--- src/rtl/clk_monitor.sv ---
// Clock presence/frequency monitor: measures the half-periods of a divided clock sampled
// as data, locks after a run of in-window half-periods and latches a fault until cleared.
module clk_monitor #(
  parameter int unsigned EXPECT_HALF = 1,
  parameter int unsigned TOL         = 0,
  parameter int unsigned LOCK_CNT    = 4,
  parameter int unsigned CNT_W       = 8
) (
  input  logic             clk,
  input  logic             rst,
  input  logic             clock_in,
  input  logic             clear,
  output logic             rise,
  output logic             fall,
  output logic [CNT_W-1:0] half_len,
  output logic             locked,
  output logic             fault
);

  localparam int unsigned GOOD_W = ($clog2(LOCK_CNT + 1) < 1) ? 1 : $clog2(LOCK_CNT + 1);
  localparam logic [CNT_W-1:0] CNT_MAX = '1;

  typedef enum logic [1:0] {IDLE, MEASURE, LOCKED, FAULT} state_e;

  logic              s0_q, s1_q, s2_q;
  logic [CNT_W-1:0]  cnt_q, cnt_d;
  logic [CNT_W-1:0]  half_q, half_d;
  logic [GOOD_W-1:0] good_q, good_d, good_inc;
  state_e            state_q, state_d;
  logic              edge_det, in_win, timeout;

  assign edge_det = (s1_q & ~s2_q) | (~s1_q & s2_q);
  assign timeout  = (cnt_q == CNT_MAX) && !edge_det;
  assign good_inc = good_q + 1'b1;

  // Lower bound written as cnt+TOL >= EXPECT_HALF so a negative bound clamps to 0 naturally.
  assign in_win = (64'(cnt_q) + 64'(TOL) >= 64'(EXPECT_HALF)) &&
                  (64'(cnt_q) <= 64'(EXPECT_HALF) + 64'(TOL));

  always_comb begin
    cnt_d   = edge_det ? CNT_W'(1) : ((cnt_q == CNT_MAX) ? cnt_q : cnt_q + 1'b1);
    half_d  = edge_det ? cnt_q : half_q;
    state_d = state_q;
    good_d  = good_q;
    unique case (state_q)
      IDLE: begin
        if (edge_det) begin
          state_d = MEASURE;
          good_d  = '0;
        end else if (timeout) begin
          state_d = FAULT;
        end
      end
      MEASURE: begin
        if (edge_det) begin
          if (in_win) begin
            good_d = good_inc;
            if (32'(good_inc) == LOCK_CNT) state_d = LOCKED;
          end else begin
            good_d = '0;
          end
        end else if (timeout) begin
          state_d = FAULT;
        end
      end
      LOCKED: begin
        if ((edge_det && !in_win) || timeout) state_d = FAULT;
      end
      FAULT: begin
        if (clear) begin
          state_d = IDLE;
          good_d  = '0;
        end
      end
      default: state_d = IDLE;
    endcase
  end

  always_ff @(posedge clk or negedge rst) begin
    if (!rst) begin
      s0_q    <= 1'b0;
      s1_q    <= 1'b0;
      s2_q    <= 1'b0;
      cnt_q   <= '0;
      half_q  <= '0;
      good_q  <= '0;
      state_q <= IDLE;
    end else begin
      s0_q    <= clock_in;
      s1_q    <= s0_q;
      s2_q    <= s1_q;
      cnt_q   <= cnt_d;
      half_q  <= half_d;
      good_q  <= good_d;
      state_q <= state_d;
    end
  end

  assign rise     = s1_q & ~s2_q;
  assign fall     = ~s1_q & s2_q;
  assign half_len = half_q;
  assign locked   = (state_q == LOCKED);
  assign fault    = (state_q == FAULT);

endmodule

--- config.mk ---
export PLATFORM = ihp-sg13g2
export DESIGN_NAME = clk_monitor
export DESIGN_NICKNAME = d
export VERILOG_FILES = /design/src/rtl/clk_monitor.sv
export SDC_FILE = /design/constraint.sdc
export NUM_CORES = 1
export LEC_CHECK = 0
export BUFFER_PORTS_ARGS = -buffer_cell sg13g2_buf_2
export CORE_MARGIN = 25
export CORE_UTILIZATION = 44
export DETAILED_ROUTE_END_ITERATION = 6
export PLACE_DENSITY = 0.65
export SKIP_LAST_GASP = 1
export SLEW_MARGIN = 20
export SYNTH_ARGS = -nofsm -noshare
export SYNTH_HDL_FRONTEND = slang
export SYNTH_SLANG_ARGS = --single-unit
export TNS_END_PERCENT = 10
--- constraint.sdc ---
create_clock -name clk -period 1.4 [get_ports clk]
set_clock_uncertainty 0.05 [all_clocks]
set_input_delay 0.07 -clock clk [delete_from_list [all_inputs] [get_ports clk]]
set_output_delay 0.07 -clock clk [all_outputs]
set_load 0.01 [all_outputs]
==> impl_results.md, run 1 <==
* Dpl hpwl at between 2000 and 2500 um
* Clock root buffer master: buf_2
* Rel. slew slack at between 80% and 90%
* Peak VDD IR at around 0.0032 V
* Clk sink count at 24
* Global-route wire length before repair at approximately 4900 um
* Yosys warning total at 1
* Die Y-Extent at roughly 120 um
* Final Hold Fails at 0
* I/O Buffers at 15
* Fin crit period at roughly 1.2 ns
* Die area at roughly 0.014 sq mm
* Clock network power share at between 10% and 20%
* Yosys reg bits at 24
* Period utilization at a little over four fifths
* GRT overflow at 0
* WL/cell at 23.8 um
* TNS Setup at 0 ns
* Crit-path max FO at 8
* FP Rows at 17
* Syn avg cell area at just under 20 sq um
* Crit path from: s1_q$_DFF_PN0_
* Arrival time at the worst endpoint at roughly 1.2 ns
* Initial Util at 46.3%
* Final number of setup-violating endpoints at 0
* Power per cell area at between 700 and 800 mW/mm^2
* Filler cells at about 250
* Fmax achieved at 853 MHz
* Kind of critical path: flip-flop to flip-flop
* Synth cell types at 25
* Vias in the first global route at approximately 840
* Remaining antenna violation count after routing at 0
* Tapcell Cnt at 0
* Most frequent cells in the layout: 24 x dfrbpq_1, 21 x buf_2
* Final #Nets at 133
* Largest net degree at the start of global routing at 9
* Cell Int Power at ~0.0013 W
* Reg-to-Reg Start: s1_q$_DFF_PN0_
* Post-CTS sizing at 0
* Vias per std cell at about 6.4
* Comb power frac at about 18%
* RSZ-0062 raised after global routing: false
* Detailed-route via count at ~800
* CTS Buffer Depth at 2
* Diodes inserted at 0
* Seq/Total Area, Yosys at 59.2%
* Worst-Skew Late Latency at ~0.2 ns
* Area after DPL at roughly 0.0022 sq mm
* CP required at between 1 and 1.5 ns
* Commonest non-fill, non-tap cell in the layout: dfrbpq_1
* Cell Count, Final, Fillers Out at around 130
* Post-Synthesis Cells at just over 100
* Ports at 16
* Max Cap Viol at 0
* Synthesized area at between 0.0015 and 0.002 sq mm
* GR Util All Layers at under 10%
* Residual DRC at 0
* Post-layout instance area at ~0.0022 sq mm
* Core area at between 0.004 and 0.005 sq mm
* Top cell type's share of synthesized area at just under 60%
* Num CTS Buffers at 5
* 1st-iter DRT viols at 65
* Htree depth at 2
* Routed WL at between 3000 and 4000 um
* P&R area growth vs syn at 11.7%
* CP startpoint kind: flip-flop
* Sw frac at roughly 22%
* Chip width at approximately 120 um
* TritonCTS clock tree: built
* GP Congestion at 0.490
* Initial antenna violation count at 0
* Top post-synthesis cells by area: dfrbpq_1 59%, mux2_1 6.4%, a21oi_1 3.2%
* Placed insts at 121
* Clk pin slew, worst setup/hold paths at about 0.070 ns
* Sequential Power Share at about 70%
* Register area at 0.00118 sq mm
* Pre-antenna DRT Iters at 4
* Max-fanout violation count at 0
* Post-synth top area cell: dfrbpq_1
* Mapped Nets at around 110
* Worst setup EP type: flip-flop
* Hold Crit Class: input pin to async pin
* Outcome: finished, final reports clean
* NetSw at about 0.00035 W
* Slew Viols, Final at 0
* P_leak at between 100 and 150 nW
* Multi-input logic area at between 700 and 800 sq um
* Pin slew with the least headroom to its limit at between 0.3 and 0.4 ns
* Share of cells above drive strength 1 at ~17%
-- stage by stage --
| step | worst slack [ns] | util, % | hold WS, ns | power (W) |
|---|---|---|---|---|
| 2_1_floorplan | 0.379 | - | 0.0522 | 0.00131 |
| 3_3_place_gp | 0.287 | 50.3 | 0.113 | 0.00140 |
| 3_5_place_dp | 0.245 | 50.3 | 0.112 | 0.00142 |
| 4_1_cts | 0.224 | 51.8 | 0.0413 | 0.00162 |
| 5_1_grt | 0.135 | 51.8 | 0.0244 | 0.00168 |
| 6_report | 0.227 | 51.8 | 0.0487 | 0.00160 |
-- state kept, by name (all words and copies together) (netlist names) --
signal    cells
good_q        3
s0_q          1
half_len      8
s2_q          1
state_q       2
cnt_q         8
s1_q          1
-- synthesized netlist by cell type --
library cell / count
a21o_1: 4
a21oi_1: 7
a221oi_1: 2
a22oi_1: 1
and2_1: 4
and3_1: 1
and4_1: 1
buf_2: 2
dfrbpq_1: 24
inv_1: 4
mux2_1: 7
nand2_1: 3
nand2b_1: 2
nand3_1: 3
nand3b_1: 1
nand4_1: 1
nor2_1: 7
nor2b_1: 3
nor3_1: 6
nor4_1: 1
o21ai_1: 7
or2_1: 3
or4_1: 2
xnor2_1: 3
xor2_1: 2
-- critical path, stage by stage (launching register included) --
cell and delay [ns]:
dfrbpq_1 0.24, xnor2_1 0.32, buf_1 0.25, mux2_1 0.19
-- power by group through the flow --
stage | clock [W] | sequential, W | combinational (W)
after floorplan | 0 | 0.00112 | 0.000188
after global placement | 0 | 0.00113 | 0.000277
after detailed placement | 0 | 0.00113 | 0.000281
after CTS | 0.000216 | 0.00111 | 0.000287
after global routing | 0.000237 | 0.00112 | 0.000321
final | 0.000205 | 0.00112 | 0.000281
-- kinds of logic (layout without fill, tap and decap cells) --
family,count (synthesis),after routing,synth area share [%]
AND/OR/NAND/NOR,38,38,17.8
flip-flops,24,24,59.2
AO/OA/AOI/OAI,21,21,11.0
multiplexers,7,7,6.39
buffers and inverters,6,32,2.01
XOR/XNOR,5,5,3.65
-- layer usage --
layer | GRT usage, % | vias to the layer above | wire length [um]
Metal4 | 0 | 0 | 37
Metal1 | - | 430 | -
Metal3 | 5.96 | 11 | 1540
Metal5 | 0 | - | 0
Metal2 | 7.28 | 367 | 1450
-- path summary, 6_finish.rpt --
| kind | to | slack (ns) | cells past startpoint |
|---|---|---|---|
| worst max-delay path | half_len[4]$_DFFE_PN0P_ | 0.23 | 3 |
| worst min-delay path | state_q[0]$_DFFE_PN0P_ | 0.05 | 1 |
| worst max register to register | half_len[4]$_DFFE_PN0P_ | 0.23 | 3 |
| worst min register to register | s1_q$_DFF_PN0_ | 0.16 | 0 |
| max in group asynchronous | cnt_q[5]$_DFFE_PN0P_ | 0.87 | 3 |
| min in group clk | state_q[1]$_DFFE_PN0P_ | 0.14 | 4 |
-- area by class of cell --
type / count / share of cell area (%)
Timing Repair Buffer: 23 / 9.24
Sequential cell: 24 / 53.0
Clock buffer: 5 / 2.04
Inverter: 4 / 0.981
Multi-Input combinational cell: 71 / 34.8
-- repair_timing --
item	4_1_cts	5_1_grt
setup buffers	0	0
hold endpoints to repair	1	0
hold buffers	1	0
No activity file was read; power rests on OpenSTA's default activity.
==> run 2: changes to the inputs <==
--- a/config.mk
+++ b/config.mk
@@ -5,6 +5,7 @@
 export SDC_FILE = /design/constraint.sdc
 export NUM_CORES = 1
 export LEC_CHECK = 0
+export ABC_AREA = 1
 export BUFFER_PORTS_ARGS = -buffer_cell sg13g2_buf_2
 export CORE_MARGIN = 25
 export CORE_UTILIZATION = 44
==> constraint.sdc (replaced) <==
create_clock -name clk -period 1.08 [get_ports clk]
set_clock_uncertainty 0.05 [all_clocks]
set_input_delay 0.054 -clock clk [delete_from_list [all_inputs] [get_ports clk]]
set_output_delay 0.054 -clock clk [all_outputs]
set_load 0.01 [all_outputs]
==> impl_results.md, run 2 <==
* Metal3 Routed Length at 1460 um
* Hold Crit Class: input pin to async pin
* Outcome: finished, violations left
* Largest net degree at the start of global routing at 9
* Synth top cells by count: 24 x dfrbpq_1, 24 x nand2_1, 16 x inv_1
* Vias in the first global route at just under 1000
* Initial antenna violation count at 0
* Clk pin slew, worst setup/hold paths at 0.06 ns
* Chip width at about 120 um
* Cell Int Power at approximately 0.0017 W
* Clk sink count at 24
* Die area at approximately 0.014 sq mm
* Max-fanout violation count at 0
* Power Total at 0.00216 W
* Final WS setup at -0.0329 ns
* Sequential Power Share at 66.3%
* GP Congestion at 0.478
* Synth cell types at 20
* NetSw at just under 0.0005 W
* Synthesized area at 0.00201 sq mm
* Die Y-Extent at roughly 120 um
* Rel. slew slack at a little over 90%
* Share of cells above drive strength 1 at approximately a quarter
* Commonest register cell after synthesis: dfrbpq_1
* Num CTS Buffers at 5
* Power per cell area at about 870 mW/mm^2
* Final Hold Fails at 0
* Crit-path max FO at 4
* Tapcell Cnt at 0
* Post-layout instance area at 0.00248 sq mm
* P_leak at approximately 130 nW
* Period utilization at 103%
* I/O Buffers at 15
* Top post-synthesis cells by area: dfrbpq_1 58%, nand2_1 8.6%, o21ai_1 5.9%
* DR WL Metal4 at 151 um
* Mapped Nets at 130
* Residual DRC at 0
* Routed WL at 3370 um
* Sw frac at 23.0%
* Fin crit period at between 1 and 1.5 ns
* Clock network power share at a little under an eighth
* Worst setup EP type: flip-flop
* WL/cell at roughly 19 um
* RSZ-0062 raised after global routing: true
* Commonest non-fill, non-tap cell in the layout: buf_1
* Max Cap Viol at 0
* Peak VDD IR at a little under 0.008 V
* Initial Util at 46.6%
* Post-layout util at ~57%
* Yosys reg bits at 24
* GR Util All Layers at 3.70%
* Dpl hpwl at 2680 um
* Post-Synthesis Cells at between 100 and 150
* Filler cells at around 250
* Final number of setup-violating endpoints at 5
* Diodes inserted at 0
* Remaining antenna violation count after routing at 0
* Area after DPL at ~0.0023 sq mm
* Post-synth top area cell: dfrbpq_1
* Arrival time at the worst endpoint at 1.13 ns
* GRT overflow at 0
* CTS Buffer Depth at 2
* Htree depth at 2
* Kind of critical path: flip-flop to flip-flop
* Syn avg cell area at between 15 and 20 sq um
* Fmax achieved at ~900 MHz
* Metal2 Wirelength at roughly 1800 um
* Detailed-route via count at ~960
* FP Rows at 17
* Global-route wire length before repair at 5650 um
* Worst-Skew Late Latency at about 0.2 ns
* Ports at 16
* CP required at between 1 and 1.5 ns
* 1st-iter DRT viols at 63
* Seq/Total Area, Yosys at 58.4%
* Comb power frac at between 20 and 25%
* Clock root buffer master: buf_2
* Slew Viols, Final at 0
* TritonCTS clock tree: built
* Pre-antenna DRT Iters at 4
* CP startpoint kind: flip-flop
* Vias per std cell at between 5 and 6
* Failing checks: setup timing
* Core area at roughly 0.0043 sq mm
* P&R area growth vs syn at 23.1%
* Pin slew with the least headroom to its limit at 0.221 ns
* Top cell type's share of synthesized area at about 58%
* Fin Hold WS at 0.0430 ns
* Most frequent cells in the layout: 25 x buf_1, 24 x buf_2, 23 x nand2_1, 20 x dfrbpq_1, 16 x inv_1
* Final #Nets at about 180
* Yosys warning total at 1
[run 2: cell count changes in the layout (fill, tap and decap cells not counted), moves of 4 or more]
cell	delta
a21o_1	-4
and2_1	-4
buf_1	+19
dfrbpq_1	-4
dfrbpq_2	+4
inv_1	+12
mux2_1	-6
nand2_1	+20
nand3_1	+5
nor3_1	-5
o21ai_1	+6
[run 2: logic make-up after synthesis]
group	after synthesis	synth area share, %
AO/OA/AOI/OAI	23	10.4
multiplexers	1	0.901
AND/OR/NAND/NOR	57	23.9
buffers and inverters	20	5.77
XOR/XNOR	1	0.721
flip-flops	24	58.4
[run 2: what timing repair did]
action                                  CTS  global route
pin swaps                                 3             1
hold endpoints to repair                  1             0
gates resized for setup                   8             6
hold buffers                              1             0
setup buffers                             1             0
endpoints found under the setup margin   10            15
[run 2: per-stage QoR]
| stage | TNS (ns) | setup slack (ns) | std cells |
|---|---|---|---|
| CTS | -0.0151 | -0.00692 | 175 |
| floorplan | -0.0629 | -0.0425 | 126 |
| finish | -0.106 | -0.0329 | 175 |
| global route | -1.52 | -0.153 | 175 |
| detailed placement | -0.138 | -0.0563 | 168 |
| global placement | -0.0380 | -0.0333 | 168 |
[run 2: worst max-delay path, cell delays in order, from the launching register on]
cell	delay (ns)
dfrbpq_2	0.22
nand2_2	0.06
nor3_2	0.08
nand3_1	0.12
nor2b_2	0.07
nand3_1	0.18
buf_1	0.15
o21ai_1	0.05
[run 2: worst paths after layout]
| check | start | end | slack [ns] | cells past startpoint |
|---|---|---|---|---|
| setup / recovery | cnt_q[0]$_DFFE_PN0P_ | cnt_q[3]$_DFFE_PN0P_ | -0.03 | 7 |
| hold / removal | rst | state_q[1]$_DFFE_PN0P_ | 0.04 | 1 |
| setup reg to reg | cnt_q[0]$_DFFE_PN0P_ | cnt_q[3]$_DFFE_PN0P_ | -0.03 | 7 |
| hold reg to reg | s0_q$_DFF_PN0_ | s1_q$_DFF_PN0_ | 0.15 | 0 |
| max in group asynchronous | rst | half_len[4]$_DFFE_PN0P_ | 0.64 | 2 |
| min in group clk | s0_q$_DFF_PN0_ | s1_q$_DFF_PN0_ | 0.15 | 0 |
[run 2: power by group through the flow]
stage / logic [W] / clock network (W) / registers (W)
after floorplan: 0.000282 / 0 / 0.00144
after global placement: 0.000422 / 0 / 0.00143
after detailed placement: 0.000432 / 0 / 0.00144
after CTS: 0.000451 / 0.000272 / 0.00143
after global routing: 0.000533 / 0.000313 / 0.00144
final: 0.000468 / 0.000260 / 0.00143
[run 2: area by class of cell]
| cell class | instances | area (sq um) | share of cell area (%) |
|---|---|---|---|
| Clock buffer | 5 | 45.4 | 1.83 |
| Sequential cell | 24 | 1180 | 47.7 |
| Timing Repair Buffer | 46 | 394 | 15.9 |
| Multi-Input combinational cell | 82 | 755 | 30.5 |
| Inverter | 18 | 102 | 4.10 |
[run 2: routing by layer]
layer	share of wire [%]	track usage, %
Metal3	43	5.57
Metal4	4.5	0
Metal2	52	9.70
Metal5	0	0
